**src/rtl/pipe_ctrl_pkg.sv**
```systemverilog
// Shared encodings for the in-order pipeline control slice: opcodes, field
// encodings and the bit layout of the per-stage control bundle.
package pipe_ctrl_pkg;

    localparam int CTRL_W   = 16;
    localparam int MD_CNT_W = 6;

    typedef enum logic [6:0] {
        OPC_OP     = 7'b0110011,
        OPC_OP_IMM = 7'b0010011,
        OPC_LOAD   = 7'b0000011,
        OPC_STORE  = 7'b0100011,
        OPC_BRANCH = 7'b1100011,
        OPC_JAL    = 7'b1101111,
        OPC_JALR   = 7'b1100111,
        OPC_LUI    = 7'b0110111,
        OPC_AUIPC  = 7'b0010111
    } opcode_e;

    typedef enum logic [1:0] {
        RES_ALU = 2'b00,
        RES_MEM = 2'b01,
        RES_IMM = 2'b10,
        RES_PC4 = 2'b11
    } result_src_e;

    typedef enum logic [1:0] {
        JMP_NONE = 2'b00,
        JMP_JAL  = 2'b01,
        JMP_JALR = 2'b10
    } jump_e;

    typedef enum logic [1:0] {
        ALUOP_ADD    = 2'b00,
        ALUOP_BRANCH = 2'b01,
        ALUOP_FUNCT  = 2'b10
    } alu_op_e;

    localparam logic [6:0] FUNCT7_MULDIV = 7'b0000001;

    // Bundle layout, LSB first; bits from CTRL_USED upward are always zero.
    localparam int B_REGWRITE  = 0;
    localparam int B_RESULTSRC = 1;
    localparam int B_MEMREAD   = 3;
    localparam int B_MEMWRITE  = 4;
    localparam int B_ALUOP     = 5;
    localparam int B_ALUSRC    = 7;
    localparam int B_ALUASRC   = 8;
    localparam int B_BRANCH    = 9;
    localparam int B_JUMP      = 10;
    localparam int B_MULDIV    = 12;
    localparam int CTRL_USED   = 13;

    function automatic logic [4:0] rs1_field(input logic [31:0] instr);
        return instr[19:15];
    endfunction

    function automatic logic [4:0] rs2_field(input logic [31:0] instr);
        return instr[24:20];
    endfunction

    function automatic logic [4:0] rd_field(input logic [31:0] instr);
        return instr[11:7];
    endfunction

endpackage

```
**src/rtl/pipe_ctrl_unit_decoder.sv**
```systemverilog
// Pure combinational RV32I(+M) main decoder: instruction word to control
// bundle, illegal-opcode flag and register-source usage.
module ctrl_decoder
    import pipe_ctrl_pkg::*;
#(
    parameter int EN_MULDIV = 1,
    parameter int CTRL_W    = pipe_ctrl_pkg::CTRL_W
) (
    input  logic [31:0]       instr,
    output logic [CTRL_W-1:0] ctrl,
    output logic              illegal,
    output logic              rs1_used,
    output logic              rs2_used
);

    logic unused_funct3;
    assign unused_funct3 = ^instr[14:12];

    always_comb begin
        ctrl     = '0;
        illegal  = 1'b0;
        rs1_used = 1'b0;
        rs2_used = 1'b0;
        case (instr[6:0])
            OPC_OP: begin
                ctrl[B_REGWRITE]    = 1'b1;
                ctrl[B_ALUOP +: 2]  = ALUOP_FUNCT;
                if (EN_MULDIV != 0 && instr[31:25] == FUNCT7_MULDIV) begin
                    ctrl[B_MULDIV] = 1'b1;
                end
                rs1_used = 1'b1;
                rs2_used = 1'b1;
            end
            OPC_OP_IMM: begin
                ctrl[B_REGWRITE]    = 1'b1;
                ctrl[B_ALUSRC]      = 1'b1;
                ctrl[B_ALUOP +: 2]  = ALUOP_FUNCT;
                rs1_used = 1'b1;
            end
            OPC_LOAD: begin
                ctrl[B_REGWRITE]       = 1'b1;
                ctrl[B_RESULTSRC +: 2] = RES_MEM;
                ctrl[B_MEMREAD]        = 1'b1;
                ctrl[B_ALUSRC]         = 1'b1;
                rs1_used = 1'b1;
            end
            OPC_STORE: begin
                ctrl[B_MEMWRITE] = 1'b1;
                ctrl[B_ALUSRC]   = 1'b1;
                rs1_used = 1'b1;
                rs2_used = 1'b1;
            end
            OPC_BRANCH: begin
                ctrl[B_BRANCH]     = 1'b1;
                ctrl[B_ALUOP +: 2] = ALUOP_BRANCH;
                rs1_used = 1'b1;
                rs2_used = 1'b1;
            end
            OPC_JAL: begin
                ctrl[B_REGWRITE]       = 1'b1;
                ctrl[B_RESULTSRC +: 2] = RES_PC4;
                ctrl[B_JUMP +: 2]      = JMP_JAL;
            end
            OPC_JALR: begin
                ctrl[B_REGWRITE]       = 1'b1;
                ctrl[B_RESULTSRC +: 2] = RES_PC4;
                ctrl[B_ALUSRC]         = 1'b1;
                ctrl[B_JUMP +: 2]      = JMP_JALR;
                rs1_used = 1'b1;
            end
            OPC_LUI: begin
                ctrl[B_REGWRITE]       = 1'b1;
                ctrl[B_RESULTSRC +: 2] = RES_IMM;
                ctrl[B_ALUSRC]         = 1'b1;
            end
            OPC_AUIPC: begin
                ctrl[B_REGWRITE] = 1'b1;
                ctrl[B_ALUSRC]   = 1'b1;
                ctrl[B_ALUASRC]  = 1'b1;
            end
            default: begin
                illegal = 1'b1;
            end
        endcase
    end

endmodule

```
**src/rtl/pipe_ctrl_unit.sv**
```systemverilog
// EX/MEM/WB control pipeline: stage registers, load-use and M-extension
// interlocks, branch squash and operand forwarding selects.
module pipe_ctrl_unit
    import pipe_ctrl_pkg::*;
#(
    parameter int EN_MULDIV     = 1,
    parameter int MULDIV_CYCLES = 8,
    parameter int CTRL_W        = pipe_ctrl_pkg::CTRL_W
) (
    input  logic              clk,
    input  logic              rst_n,
    input  logic              id_valid,
    input  logic [31:0]       id_instr,
    output logic              id_ready,
    input  logic              ex_redirect,
    input  logic              stall_ext,
    output logic              ex_valid,
    output logic              mem_valid,
    output logic              wb_valid,
    output logic [CTRL_W-1:0] ex_ctrl,
    output logic [CTRL_W-1:0] mem_ctrl,
    output logic [CTRL_W-1:0] wb_ctrl,
    output logic [4:0]        ex_rd,
    output logic [4:0]        mem_rd,
    output logic [4:0]        wb_rd,
    output logic [1:0]        fwd_a_sel,
    output logic [1:0]        fwd_b_sel,
    output logic              illegal
);

    localparam logic [MD_CNT_W-1:0] MD_CNT_INIT = MD_CNT_W'(MULDIV_CYCLES - 1);

    logic [CTRL_W-1:0] dec_ctrl;
    logic              dec_illegal;
    logic              dec_rs1_used;
    logic              dec_rs2_used;

    ctrl_decoder #(
        .EN_MULDIV (EN_MULDIV),
        .CTRL_W    (CTRL_W)
    ) u_decoder (
        .instr    (id_instr),
        .ctrl     (dec_ctrl),
        .illegal  (dec_illegal),
        .rs1_used (dec_rs1_used),
        .rs2_used (dec_rs2_used)
    );

    logic [4:0] id_rs1;
    logic [4:0] id_rs2;
    logic [4:0] id_rd;

    assign id_rs1 = rs1_field(id_instr);
    assign id_rs2 = rs2_field(id_instr);
    assign id_rd  = rd_field(id_instr);

    logic              ex_valid_q,  ex_valid_d;
    logic [CTRL_W-1:0] ex_ctrl_q,   ex_ctrl_d;
    logic [4:0]        ex_rd_q,     ex_rd_d;
    logic [4:0]        ex_rs1_q,    ex_rs1_d;
    logic [4:0]        ex_rs2_q,    ex_rs2_d;
    logic              ex_ill_q,    ex_ill_d;
    logic              mem_valid_q, mem_valid_d;
    logic [CTRL_W-1:0] mem_ctrl_q,  mem_ctrl_d;
    logic [4:0]        mem_rd_q,    mem_rd_d;
    logic              wb_valid_q,  wb_valid_d;
    logic [CTRL_W-1:0] wb_ctrl_q,   wb_ctrl_d;
    logic [4:0]        wb_rd_q,     wb_rd_d;
    logic [MD_CNT_W-1:0] md_cnt_q,  md_cnt_d;

    logic load_use;
    logic md_hold;
    logic id_ready_c;

    // Unused source fields are staged as x0 so they can never match a producer.
    always_comb begin
        load_use = id_valid && ex_valid_q && ex_ctrl_q[B_MEMREAD] && (ex_rd_q != '0)
                   && ((dec_rs1_used && (id_rs1 == ex_rd_q))
                    || (dec_rs2_used && (id_rs2 == ex_rd_q)));
        md_hold  = ex_valid_q && ex_ctrl_q[B_MULDIV] && (md_cnt_q != '0);

        ex_valid_d  = ex_valid_q;
        ex_ctrl_d   = ex_ctrl_q;
        ex_rd_d     = ex_rd_q;
        ex_rs1_d    = ex_rs1_q;
        ex_rs2_d    = ex_rs2_q;
        ex_ill_d    = ex_ill_q;
        mem_valid_d = mem_valid_q;
        mem_ctrl_d  = mem_ctrl_q;
        mem_rd_d    = mem_rd_q;
        wb_valid_d  = wb_valid_q;
        wb_ctrl_d   = wb_ctrl_q;
        wb_rd_d     = wb_rd_q;
        md_cnt_d    = md_cnt_q;
        id_ready_c  = 1'b0;

        if (!stall_ext) begin
            wb_valid_d = mem_valid_q;
            wb_ctrl_d  = mem_ctrl_q;
            wb_rd_d    = mem_rd_q;
            if (md_hold) begin
                mem_valid_d = 1'b0;
                mem_ctrl_d  = '0;
                mem_rd_d    = '0;
                md_cnt_d    = md_cnt_q - 1'b1;
            end else begin
                mem_valid_d = ex_valid_q;
                mem_ctrl_d  = ex_ctrl_q;
                mem_rd_d    = ex_rd_q;
                id_ready_c  = ex_redirect || !load_use;
                if (id_valid && !ex_redirect && !load_use) begin
                    ex_valid_d = 1'b1;
                    ex_ctrl_d  = dec_ctrl;
                    ex_rd_d    = id_rd;
                    ex_rs1_d   = dec_rs1_used ? id_rs1 : '0;
                    ex_rs2_d   = dec_rs2_used ? id_rs2 : '0;
                    ex_ill_d   = dec_illegal;
                    md_cnt_d   = dec_ctrl[B_MULDIV] ? MD_CNT_INIT : '0;
                end else begin
                    ex_valid_d = 1'b0;
                    ex_ctrl_d  = '0;
                    ex_rd_d    = '0;
                    ex_rs1_d   = '0;
                    ex_rs2_d   = '0;
                    ex_ill_d   = 1'b0;
                    md_cnt_d   = '0;
                end
            end
        end
    end

    always_ff @(posedge clk) begin
        if (!rst_n) begin
            ex_valid_q  <= 1'b0;
            ex_ctrl_q   <= '0;
            ex_rd_q     <= '0;
            ex_rs1_q    <= '0;
            ex_rs2_q    <= '0;
            ex_ill_q    <= 1'b0;
            mem_valid_q <= 1'b0;
            mem_ctrl_q  <= '0;
            mem_rd_q    <= '0;
            wb_valid_q  <= 1'b0;
            wb_ctrl_q   <= '0;
            wb_rd_q     <= '0;
            md_cnt_q    <= '0;
        end else begin
            ex_valid_q  <= ex_valid_d;
            ex_ctrl_q   <= ex_ctrl_d;
            ex_rd_q     <= ex_rd_d;
            ex_rs1_q    <= ex_rs1_d;
            ex_rs2_q    <= ex_rs2_d;
            ex_ill_q    <= ex_ill_d;
            mem_valid_q <= mem_valid_d;
            mem_ctrl_q  <= mem_ctrl_d;
            mem_rd_q    <= mem_rd_d;
            wb_valid_q  <= wb_valid_d;
            wb_ctrl_q   <= wb_ctrl_d;
            wb_rd_q     <= wb_rd_d;
            md_cnt_q    <= md_cnt_d;
        end
    end

    logic mem_fwd_ok;
    logic wb_fwd_ok;

    // MEM is checked first so the younger producer wins.
    always_comb begin
        mem_fwd_ok = mem_valid_q && mem_ctrl_q[B_REGWRITE] && (mem_rd_q != '0);
        wb_fwd_ok  = wb_valid_q && wb_ctrl_q[B_REGWRITE] && (wb_rd_q != '0);

        fwd_a_sel = 2'b00;
        if (mem_fwd_ok && (mem_rd_q == ex_rs1_q)) begin
            fwd_a_sel = 2'b01;
        end else if (wb_fwd_ok && (wb_rd_q == ex_rs1_q)) begin
            fwd_a_sel = 2'b10;
        end

        fwd_b_sel = 2'b00;
        if (mem_fwd_ok && (mem_rd_q == ex_rs2_q)) begin
            fwd_b_sel = 2'b01;
        end else if (wb_fwd_ok && (wb_rd_q == ex_rs2_q)) begin
            fwd_b_sel = 2'b10;
        end
    end

    assign id_ready  = id_ready_c;
    assign ex_valid  = ex_valid_q;
    assign mem_valid = mem_valid_q;
    assign wb_valid  = wb_valid_q;
    assign ex_ctrl   = ex_ctrl_q;
    assign mem_ctrl  = mem_ctrl_q;
    assign wb_ctrl   = wb_ctrl_q;
    assign ex_rd     = ex_rd_q;
    assign mem_rd    = mem_rd_q;
    assign wb_rd     = wb_rd_q;
    assign illegal   = ex_valid_q && ex_ill_q;

endmodule

```
**config.mk**
```make
export PLATFORM = ihp-sg13g2
export DESIGN_NAME = pipe_ctrl_unit
export DESIGN_NICKNAME = d
export VERILOG_FILES = /design/src/rtl/pipe_ctrl_pkg.sv /design/src/rtl/pipe_ctrl_unit_decoder.sv /design/src/rtl/pipe_ctrl_unit.sv
export SDC_FILE = /design/constraint.sdc
export NUM_CORES = 1
export LEC_CHECK = 0
export ABC_AREA = 1
export BUFFER_PORTS_ARGS = -buffer_cell sg13g2_buf_4
export CORE_ASPECT_RATIO = 0.7
export CORE_MARGIN = 17
export CORE_UTILIZATION = 48
export CTS_CLUSTER_SIZE = 8
export DETAILED_ROUTE_END_ITERATION = 8
export GPL_ROUTABILITY_DRIVEN = 0
export PLACE_DENSITY = 0.78
export SLEW_MARGIN = 20
export SYNTH_ARGS = -nofsm -noshare
export SYNTH_HDL_FRONTEND = slang
export SYNTH_SLANG_ARGS = --single-unit
```
**constraint.sdc**
```tcl
create_clock -name clk -period 1.4 [get_ports clk]
set_input_delay 0.28 -clock clk [delete_from_list [all_inputs] [get_ports clk]]
set_output_delay 0.28 -clock clk [all_outputs]
set_load 0.1 [all_outputs]
```
Yosys cells after proc, flatten, opt, wreduce, memory -nomap -nowiden

Cells that the tools add are included.
W data, S select, Z words.

Input bits: 37
Output and inout port bits: 72
Register bits after elaboration: 83

Bitwise operators: 2
Mux-type cells: 34
$add $sub $neg: 1
Reductions and logical operators: 35
Equal/unequal tests: 16

Operators with widths:

| cell                  | number |
|---|---|
| $eq A5 B5 Y1          | 6 |
| $mux W5               | 6 |
| $eq A7 B6 Y1 const B  | 3 |
| $eq A7 B7 Y1 const B  | 3 |
| $logic_and A1 B1 Y1   | 19 |
| $mux W1               | 16 |
| $mux W16              | 1 |
| $reduce_bool A5 Y1    | 3 |
| $eq A7 B5 Y1 const B  | 2 |
| $mux W13              | 1 |
| $reduce_or A6 Y1      | 2 |
| $reduce_or A9 Y1      | 1 |
| $mux W2               | 4 |
| $pmux W2 S2           | 2 |
| $eq A7 B1 Y1 const B  | 1 |
| $eq A7 B2 Y1 const B  | 1 |
| $reduce_or A7 Y1      | 1 |
| $mux W3               | 2 |
| $mux W6               | 1 |
| $pmux W2 S3           | 1 |
| $reduce_bool A6 Y1    | 1 |
| $sub A6 B1 Y6 const B | 1 |
| $reduce_or A2 Y1      | 2 |
| $reduce_or A3 Y1      | 1 |
| other kinds (4)       | 7 |

Longest topological paths before layout

Gate-level depths: netlist of run 1.

Depth after elaboration: 10
Mapped depth: 11
Mapped depth without buffers: 10

Hierarchy

A second synthesis of run 1 with hierarchy kept.

Cell total of the unflattened synthesis: 511
Area total of the unflattened synthesis: 7,830.1 um^2

By module, submodules not included:

| module         | cells an instance | times used | sequential area each (um^2) | area an instance (um^2) |
|---|---|---|---|---|
| pipe_ctrl_unit | 456               | 1          | 4,066.1                     | 7,343.9 |
| ctrl_decoder   | 55                | 1          | 0.0                         | 486.3 |

Worst setup path before layout of run 1

Ideal clock, no wire load.

Path kind: flip-flop to output port
From: register mem_rd_q[0], in the netlist mem_rd[0]
To: output port fwd_a_sel[1]
Arrival: 2.989 ns
Cell stages (with the launch flop): 5
Required time: 1.120 ns
Slack: -1.869 ns
Cell sequence: dfrbpq_1 -> xnor2_1 -> nand3_1 -> nor4_1 -> nor2_1

Word-level cells in the longest chain between the ends: 4
Elaborated cells on any way between the ends: 5
Classes of those cells: eq/ne (1); mux (1); reduce/logical (3)

Ends and longest elaborated chain:

| item                     | RTL line              | source |
|---|---|---|
| start: declaration       | pipe_ctrl_unit.sv:65  | `logic [4:0] mem_rd_q, mem_rd_d;` |
| start signal: assignment | pipe_ctrl_unit.sv:156 | `mem_rd_q <= mem_rd_d;` |
| $reduce_bool A5 Y1       | pipe_ctrl_unit.sv:169 | `mem_fwd_ok = mem_valid_q && mem_ctrl_q[B_REGWRITE] && (mem_rd_q != '0);` |
| $logic_and A1 B1 Y1      | pipe_ctrl_unit.sv:169 |  |
| $logic_and A1 B1 Y1 *    | pipe_ctrl_unit.sv:173 | `if (mem_fwd_ok && (mem_rd_q == ex_rs1_q)) begin` |
| $mux W2 *                | pipe_ctrl_unit.sv:173 |  |
| end: declaration         | pipe_ctrl_unit.sv:26  | `output logic [1:0] fwd_a_sel,` |

Mark *: on every way between the ends. The rest lies on a longest branch, timed or not.

Worst setup path after layout of run 1

From: register md_cnt_q[1]
To: output port id_ready

Word-level cells in the longest chain between the ends: 4

Ends and longest elaborated chain:

| item                     | RTL line              | source |
|---|---|---|
| start: declaration       | pipe_ctrl_unit.sv:69  | `logic [MD_CNT_W-1:0] md_cnt_q, md_cnt_d;` |
| start signal: assignment | pipe_ctrl_unit.sv:160 | `md_cnt_q <= md_cnt_d;` |
| $reduce_bool A6 Y1       | pipe_ctrl_unit.sv:80  | `md_hold = ex_valid_q && ex_ctrl_q[B_MULDIV] && (md_cnt_q != '0);` |
| $logic_and A1 B1 Y1      | pipe_ctrl_unit.sv:80  |  |
| $mux W1                  | pipe_ctrl_unit.sv:101 | `if (md_hold) begin` |
| $mux W1                  | pipe_ctrl_unit.sv:97  | `if (!stall_ext) begin` |
| end: declaration         | pipe_ctrl_unit.sv:14  | `output logic id_ready,` |

Every way passes these cells.

==> results.md, run 1 <==
- Post-Place Worst Slack: -0.0936 ns
- Routed len/inst: 25.2 um
- Worst R2R Start: md_cnt_q[1]$_SDFFE_PN0N_
- Vias per cell: 5.46
- Core outline area: 13400 um2
- NumNets Final: 736
- Syn-to-layout area delta: 56.0%
- Vias in the first global route: 3897
- Leakage: 277 nW
- Top-area cell type share of the netlist area: 0.512
- CTS root buf: buf_8
- CTS clock-pin slew for the worst setup and hold paths: 0.03 ns
- Final slew viol count: 0
- R2r endpoint: ex_rs2_q[4]$_SDFFE_PN0P_
- Failing checks: max-fanout violations, negative setup slack
- Area leader, netlist: dfrbpq_1
- First-pass GRT wire length: 26300 um
- Synthesized area: 6790 um2
- Post-Syn Instances: 447
- Critical path required time: 1.12 ns
- Max Freq: 635 MHz
- Initial antenna violation count: 0
- Flops & latches, synth: 71
- Worst slew pin tran: 0.214 ns
- Latest clock arrival within the worst-skew pair: 0.30 ns
- Max Used Layer: Metal4
- Critical path fanouts, max: 2
- Power Density: 559 nW/um2
- Final Hold Viols: 0
- Worst relative slew slack: 0.915
- Initial DRC Count: 301
- Drt pass-1 iters: 4
- Reg2Reg Depth: 13
- Die Y: 134 um
- CTS Buffer Depth: 2
- Max-fanout violation count: 1
- Hpwl dp: 13000 um
- IO buf count: 96
- Placed instance area: 9090 um2
- Critical Path AT: 1.29 ns
- H-tree lvl count: 4
- RSZ-0062 raised after global routing: true
- Fin Clk Skew: 0.0140 ns
- Clock sinks: 71
- Hold_sp: id_instr[11]
- Hold depth: 3
- ANT cells: 0
- Die width: 176 um
- Number of cell rows: 25
- Well tap count: 0
- CTS tree: done
- Top cells by area, synth: dfrbpq_1 (51%), nand2_1 (8.8%), nand4_1 (5.0%)
- VDD IR-drop max: 8.84 mV
- Post-layout power: 5.92 mW
- Routed Metal2 length: 9150 um
- Critical path type: reg -> out
- Sequential element share of the synthesized area: 0.512
- Vias after detailed routing: 3888
- Maxcap violations: 0
- Final min period: 1.57 ns
- CP Launch Type: register
- Outcome: finished with violations
- Reg2reg setup slack: -0.12 ns
- Hold Path Class: in -> reg
- Largest net degree at the start of global routing: 17
- Worst Slack Setup Final: -0.175 ns
- WL Metal4: 684 um
- Num CTS Buffers: 17
- Synth cell types: 24
- Final wirelength: 17900 um
- TNS Setup: -2.19 ns
- Hold slack: 0.163 ns
- CP Capture Type: primary output
- Syn_area_per_cell: 15.2 um2
- GRT overflow: 0
- CP startpoint: md_cnt_q[1]$_SDFFE_PN0N_
- DRC: 0
- Share of post-route cells with drive strength above 1: 0.271
- Cell area after layout: 10600 um2
- Worst Hold End: ex_rd[4]$_SDFFE_PN0P_
- Metal3 WL post-DR: 8080 um
- Fin crit share: 1.12
- Main synth FF type: dfrbpq_1
- Yosys warnings: 1
- Cts hold-fix bufs: 0
- GRT Util Overall: 0.0995
- Die ar.: 23500 um2
- IO Pins: 109
- # setup viols final: 37
- Antenna Nets Post-Route: 0
- Starting Density: 0.507
[worst max-delay path, stage by stage (launching register included)]
cell and delay (ns):
dfrbpq_2 0.19, nor2_2 0.07, inv_2 0.04, nor2_2 0.09, inv_2 0.06, o21ai_1 0.13, nand3_1 0.15, buf_1 0.11
nor2_2 0.07, buf_8 0.12
[routing by layer]
metal	track usage	up-vias
Metal5	0	-
Metal2	0.242	1778
Metal1	-	1963
Metal3	0.164	147
Metal4	0.00117	0
[registers in the layout, indices dropped and copies added (netlist names)]
| register | count |
|---|---|
| ex_ctrl | 12 |
| mem_ctrl | 12 |
| wb_ctrl | 12 |
| md_cnt_q | 6 |
| ex_rd | 5 |
| ex_rs1_q | 5 |
| ex_rs2_q | 5 |
| mem_rd | 5 |
| wb_rd | 5 |
| ex_ill_q | 1 |
| ex_valid | 1 |
| mem_valid | 1 |
| wb_valid | 1 |
[final cells by class]
class	count	area, um2
clock buffers	23	793
clock inverters	9	49.0
fillers	506	2790
inverters	40	254
multi-input cells	298	2860
flip-flops and latches	71	3520
tie cells	80	581
repair buffers	191	2530
[cell usage after synthesis (8+ instances only)]
master	count
xnor2_1	23
nor2_1	40
xor2_1	8
o21ai_1	24
nand3_1	17
nor2b_1	15
a21oi_1	23
a22oi_1	18
inv_1	37
dfrbpq_1	71
nand4_1	31
buf_1	29
nand2_1	82
nor3_1	8
[kinds of logic (layout without fill, tap and decap cells)]
kind of cell,count (synthesis),in the layout,share of synthesized area
compound gates,65,65,0.0916
xor+xnor,31,31,0.0663
buf+inv,76,263,0.0799
flops,71,71,0.512
other cells,2,80,0.00214
simple gates,202,202,0.248
[timing repair]
action / CTS / global route
setup endpoints to repair: 5 / 57
pin swaps: 14 / 17
setup buffers: 27 / 7
resized for setup: 31 / 28
[stage by stage]
step / cells / util
6_report: 712 / 0.792
3_5_place_dp: 649 / 0.679
3_3_place_gp: 649 / 0.679
4_1_cts: 707 / 0.768
2_1_floorplan: 525 / -
5_1_grt: 712 / 0.792
[power by group]
part / switching [mW] / total [mW] / internal, mW
sequential: 0.0229 / 2.82 / 2.80
combinational: 0.361 / 0.572 / 0.211
clock: 0.751 / 2.53 / 1.78
[worst max path at each step]
stage                                     to  slack (ns)  depth (start not counted)
floorplan                       fwd_a_sel[1]       -0.69                          5
global placement    ex_rs2_q[2]$_SDFFE_PN0P_       -0.03                         12
detailed placement  ex_rs2_q[4]$_SDFFE_PN0P_       -0.09                         12
CTS                                 id_ready       -0.13                          9
global route                        id_ready       -0.30                          9
finish                              id_ready       -0.17                          9
[placed cells by master, fill, tap and decap left out, types with 3 or more instances in the layout]
master / count
buf_8: 15
inv_1: 41
inv_2: 6
tielo: 9
buf_16: 22
buf_1: 75
nand4_1: 31
nor2_1: 31
a21oi_1: 22
buf_2: 9
nor3_2: 3
nor2b_1: 15
nor2_2: 12
tiehi: 71
buf_4: 93
o21ai_1: 24
dfrbpq_2: 23
nand2_2: 4
xnor2_1: 23
nor3_1: 5
nor4_2: 3
nand3_1: 17
nand2_1: 78
a22oi_1: 18
dfrbpq_1: 48
xor2_1: 8
Power figures use the tool's default switching activity.
==> run 2: changes to the inputs <==
--- a/config.mk
+++ b/config.mk
@@ -8,7 +8,7 @@
 export ABC_AREA = 1
 export BUFFER_PORTS_ARGS = -buffer_cell sg13g2_buf_4
 export CORE_ASPECT_RATIO = 0.7
-export CORE_MARGIN = 17
+export CORE_MARGIN = 20
 export CORE_UTILIZATION = 48
 export CTS_CLUSTER_SIZE = 8
 export DETAILED_ROUTE_END_ITERATION = 8
==> results.md, run 2 (synthesized netlist as in run 1, its figures left out) <==
- Post-Layout Cell Count: 716
- Die Y: 140 um
- Initial antenna violation count: 0
- Critical Path AT: 1.33 ns
- CTS tree: done
- IO buf count: 96
- Starting Density: 0.507
- Well tap count: 0
- Worst Slack Setup Final: -0.212 ns
- TNS Setup: -3.29 ns
- Syn-to-layout area delta: 53.3%
- Die width: 182 um
- Num CTS Buffers: 17
- Clock sinks: 71
- Inst Count DP: 645
- CTS Buffer Depth: 2
- Critical path type: reg -> out
- H-tree lvl count: 4
- # setup viols final: 35
- Vias in the first global route: 3977
- Leakage: 283 nW
- First-pass GRT wire length: 27200 um
- RSZ-0062 raised after global routing: true
- Hold slack: 0.162 ns
- Fin Clk Skew: 0.00660 ns
- Hold Path Class: in -> reg
- Vias per cell: 5.42
- Max-fanout violation count: 1
- Antenna Nets Post-Route: 0
- GRT Util Overall: 0.0948
- Max Freq: 621 MHz
- Drt pass-1 iters: 4
- Final min period: 1.61 ns
- Maxcap violations: 0
- Worst slew pin tran: 0.217 ns
- Vias after detailed routing: 3878
- Critical path required time: 1.12 ns
- ANT cells: 0
- CP Capture Type: primary output
- Die ar.: 25400 um2
- Final slew viol count: 0
- Commonest non-fill, non-tap cells in the layout: buf_4 (92), buf_1 (79), nand2_1 (78)
- GRT overflow: 0
- Latest clock arrival within the worst-skew pair: 0.29 ns
- CTS root buf: buf_8
- Routed Metal2 length: 8640 um
- Share of post-route cells with drive strength above 1: 0.267
- Number of cell rows: 25
- DRC: 0
- Initial DRC Count: 249
- Fillers: 528
- Outcome: finished with violations
- Failing checks: max-fanout violations, negative setup slack
- CTS clock-pin slew for the worst setup and hold paths: 0.03 ns
- IO Pins: 109
- Post-layout power: 5.89 mW
- Fin crit share: 1.15
- Core outline area: 13400 um2
- Critical path fanouts, max: 2
- Largest net degree at the start of global routing: 17
- Hpwl dp: 12600 um
- Final wirelength: 17800 um
- Power Density: 565 nW/um2
- WL Metal4: 938 um
- Worst relative slew slack: 0.914
- VDD IR-drop max: 11.2 mV
- NumNets Final: 740
- Commonest non-fill, non-tap cell in the layout: buf_4
- Final Hold Viols: 0
- CP Launch Type: register
- Metal3 WL post-DR: 8210 um
- Routed len/inst: 24.9 um
run 2: layout make-up:
class	instances	area, um2	share of cell area
clock inverter	9	49.0	0.00471
tie	80	581	0.0558
multi-input combinational	298	2850	0.274
clock buffer	23	793	0.0762
timing repair buffer	195	2380	0.229
sequential	71	3520	0.338
inverter	40	230	0.0221
run 2: per-layer routing:
| layer | up-vias | GRT usage | part of all wire |
|---|---|---|---|
| Metal3 | 157 | 0.159 | 0.46 |
| Metal4 | 2 | 0.00374 | 0.053 |
| Metal1 | 1973 | - | - |
| Metal2 | 1746 | 0.225 | 0.49 |
| Metal5 | - | 0 | 0.00011 |
run 2: worst max-delay path, stage by stage, from the launching register on:
cell and delay, ns:
dfrbpq_2 0.18, nor2_2 0.06, inv_2 0.04, nor2_2 0.08, inv_2 0.05, o21ai_1 0.13
nand3_1 0.17, buf_2 0.14, nor2_2 0.07, buf_8 0.12
run 2: repair_timing:
item | 4_1_cts | 5_1_grt
setup endpoints to repair | 5 | 50
pin swaps | 15 | 14
endpoints found under the hold margin | 0 | 0
setup buffers | 38 | 8
resized for setup | 26 | 13
hold buffers | 0 | 0
run 2: power by group:
part           total (mW)  internal (mW)  switching [mW]
logic               0.549          0.192           0.357
registers            2.82           2.80          0.0221
clock network        2.51           1.77           0.740
total                5.89           4.77            1.12
run 2: final timing paths:
kind	start	to	slack [ns]	cells past startpoint
worst max-delay path	md_cnt_q[1]$_SDFFE_PN0N_	id_ready	-0.21	9
worst min-delay path	id_instr[11]	ex_rd[4]$_SDFFE_PN0P_	0.16	3
worst max register to register	md_cnt_q[1]$_SDFFE_PN0N_	ex_ctrl[12]$_SDFFE_PN0P_	-0.13	13
worst min register to register	md_cnt_q[5]$_SDFFE_PN0N_	md_cnt_q[5]$_SDFFE_PN0N_	0.28	2
run 2: per-stage QoR:
step / worst slack (ns) / instance area (um2) / utilization
CTS: -0.129 / 10300 / 0.773
global placement: -0.0170 / 9070 / 0.678
global route: -0.283 / 10400 / 0.778
finish: -0.212 / 10400 / 0.778
floorplan: -0.694 / 7480 / -
detailed placement: -0.0571 / 9070 / 0.678
==> run 3: changes to the inputs <==
--- a/config.mk
+++ b/config.mk
@@ -5,9 +5,8 @@
 export SDC_FILE = /design/constraint.sdc
 export NUM_CORES = 1
 export LEC_CHECK = 0
-export ABC_AREA = 1
 export BUFFER_PORTS_ARGS = -buffer_cell sg13g2_buf_4
-export CORE_ASPECT_RATIO = 0.7
+export CORE_ASPECT_RATIO = 1.4
 export CORE_MARGIN = 20
 export CORE_UTILIZATION = 48
 export CTS_CLUSTER_SIZE = 8
==> results.md, run 3 <==
- Fin crit share: 1.17
- Largest net degree at the start of global routing: 17
- IO buf count: 96
- Maxcap violations: 0
- Register area: 3510 um2
- Fillers: 638
- Sequential element share of the synthesized area: 0.536
- TNS Setup: -0.694 ns
- # setup viols final: 5
- Flops & latches, synth: 71
- Cts hold-fix bufs: 0
- Cell area after layout: 9500 um2
- Metal4 usage: 0.00404
- Hold Path Class: in -> reg
- Synth cell types: 28
- GRT overflow: 0
- Area leader, netlist: dfrbpq_1
- Starting Density: 0.501
- CTS root buf: buf_4
- Initial DRC Count: 157
- Num CTS Buffers: 17
- ANT cells: 0
- Well tap count: 0
- Main synth FF type: dfrbpq_1
- Gr busiest metal: Metal2
- Vias per cell: 5.04
- Critical path required time: 1.12 ns
- Clock sinks: 71
- Vias in the first global route: 3403
- Worst relative slew slack: 0.904
- Final slew viol count: 0
- Max-fanout violation count: 1
- Max Freq: 610 MHz
- Syn-to-layout area delta: 46.6%
- Die ar.: 24500 um2
- Int Power: 3.82 mW
- Routed Metal2 length: 8720 um
- Antenna Nets Post-Route: 0
- Post-layout power: 4.60 mW
- WL Metal4: 437 um
- Sw Ratio: 0.170
- Sw power: 0.780 mW
- Syn_area_per_cell: 16.3 um2
- CTS Buffer Depth: 2
- CTS tree: done
- Critical path fanouts, max: 3
- Critical Path AT: 1.36 ns
- CP Launch Type: register
- Metal2 global-route usage: 0.240
- Top cells by area, synth: dfrbpq_1 (54%), nand2_1 (7.2%), xor2_1 (4.5%)
- NumNets Final: 672
- Routed len/inst: 22.2 um
- RSZ-0062 raised after global routing: true
- Post-Syn Instances: 397
- Multi-input logic area: 2660 um2
- Worst Slack Setup Final: -0.240 ns
- Leakage: 276 nW
- Drt pass-1 iters: 4
- Outcome: finished with violations
- IO Pins: 109
- First-pass GRT wire length: 22800 um
- Fin Clk Skew: 0.00449 ns
- Hpwl dp: 11600 um
- Core outline area: 13000 um2
- H-tree lvl count: 4
- Final wirelength: 14400 um
- Die Y: 178 um
- Post-Place Worst Slack: -0.211 ns
- Worst slew pin tran: 0.240 ns
- VDD IR-drop max: 9.87 mV
- Vias after detailed routing: 3267
- Yosys warnings: 1
- GRT Metal3 Usage: 0.108
- Metal3 WL post-DR: 5200 um
- Final min period: 1.64 ns
- Clock power frac: 0.323
- Failing checks: max-fanout violations, negative setup slack
- Commonest non-fill, non-tap cell in the layout: buf_4
- Final Hold Viols: 0
- DRC: 0
- Initial antenna violation count: 0
- Power Density: 484 nW/um2
- Share of post-route cells with drive strength above 1: 0.247
- GRT Util Overall: 0.0834
- Placed instance area: 8730 um2
- Commonest non-fill, non-tap cells in the layout: buf_4 (97), tiehi (71), nand2_1 (64), buf_1 (64), dfrbpq_1 (56)
- Synthesized area: 6480 um2
- Top cells by count, synth: dfrbpq_1 (71), nand2_1 (64), o21ai_1 (31)
- Gate power share: 0.074
- CTS clock-pin slew for the worst setup and hold paths: 0.03 ns
- Number of cell rows: 35
- Die width: 138 um
- Latest clock arrival within the worst-skew pair: 0.33 ns
- Top-area cell type share of the netlist area: 0.536
- Critical path type: reg -> out
- Top-count cell post-synth: dfrbpq_1
- CP Capture Type: primary output
- Flop pwr share: 0.604
run 3: cell types whose count changed in the layout (fill, tap and decap cells not counted), sizes merged, moves of 12 or more:
cell / before / now
nand4: 31 / 4
xor2: 8 / 20
nand2: 82 / 64
nor2b: 15 / 3
buf: 218 / 194
nand2b: 2 / 27
nor2: 43 / 8
run 3: worst max-delay path, cell delays in order (launching register included):
cell	delay, ns
dfrbpq_2	0.20
buf_4	0.08
xor2_1	0.10
nor3_2	0.07
nand3_1	0.10
a21o_2	0.16
o21ai_1	0.16
inv_4	0.06
buf_16	0.09
run 3: layout make-up:
type	instances	area share
tie cells	80	0.0611
repair buffers	171	0.222
flip-flops and latches	71	0.369
multi-input cells	264	0.280
clock buffers	23	0.0458
clock inverters	9	0.00515
inverters	30	0.0178
run 3: path summary, 6_finish.rpt:
kind	startpoint	endpoint	slack, ns	cells after the start
setup / recovery	ex_rd[0]$_SDFFE_PN0P_	id_ready	-0.24	8
hold / removal	id_instr[7]	ex_rd[0]$_SDFFE_PN0P_	0.12	3
setup reg to reg	ex_rd[3]$_SDFFE_PN0P_	ex_rd[1]$_SDFFE_PN0P_	0.10	10
hold reg to reg	md_cnt_q[5]$_SDFFE_PN0N_	md_cnt_q[5]$_SDFFE_PN0N_	0.29	2
run 3: logic make-up (layout without fill, tap and decap cells):
logic type / after synthesis / count (layout) / share of synthesized area
AOI/OAI and AO/OA: 78 / 78 / 0.116
buffers and inverters: 60 / 233 / 0.0674
and+or+nand+nor: 153 / 153 / 0.204
xor gates and xnor gates: 33 / 33 / 0.0739
DFF: 71 / 71 / 0.536
other: 2 / 80 / 0.00224
run 3: stage by stage:
| step | cells | hold slack, ns | util |
|---|---|---|---|
| 3_5_place_dp | 602 | 0.276 | 0.674 |
| 2_1_floorplan | 475 | 0.258 | - |
| 4_1_cts | 648 | 0.110 | 0.730 |
| 5_1_grt | 648 | 0.105 | 0.734 |
| 3_3_place_gp | 602 | 0.267 | 0.674 |
| 6_report | 648 | 0.124 | 0.734 |
run 3: repair_timing:
item	in CTS	in global routing
pin swaps	11	5
setup buffers	14	2
setup endpoints to repair	34	46
resized for setup	18	10
run 3: layer usage:
| metal | share of wire | vias to the layer above |
|---|---|---|
| Metal1 | - | 1778 |
| Metal2 | 0.61 | 1410 |
| Metal3 | 0.36 | 75 |
| Metal4 | 0.030 | 4 |
| Metal5 | 0.00063 | - |
run 3: power groups by stage:
stage | Clock, mW | Sequential, mW | Combinational, mW
finish | 1.48 | 2.78 | 0.339
global route | 1.60 | 2.78 | 0.367
CTS | 1.52 | 2.78 | 0.330
detailed placement | 0 | 2.81 | 0.318
global placement | 0 | 2.80 | 0.313
floorplan | 0 | 2.83 | 0.182
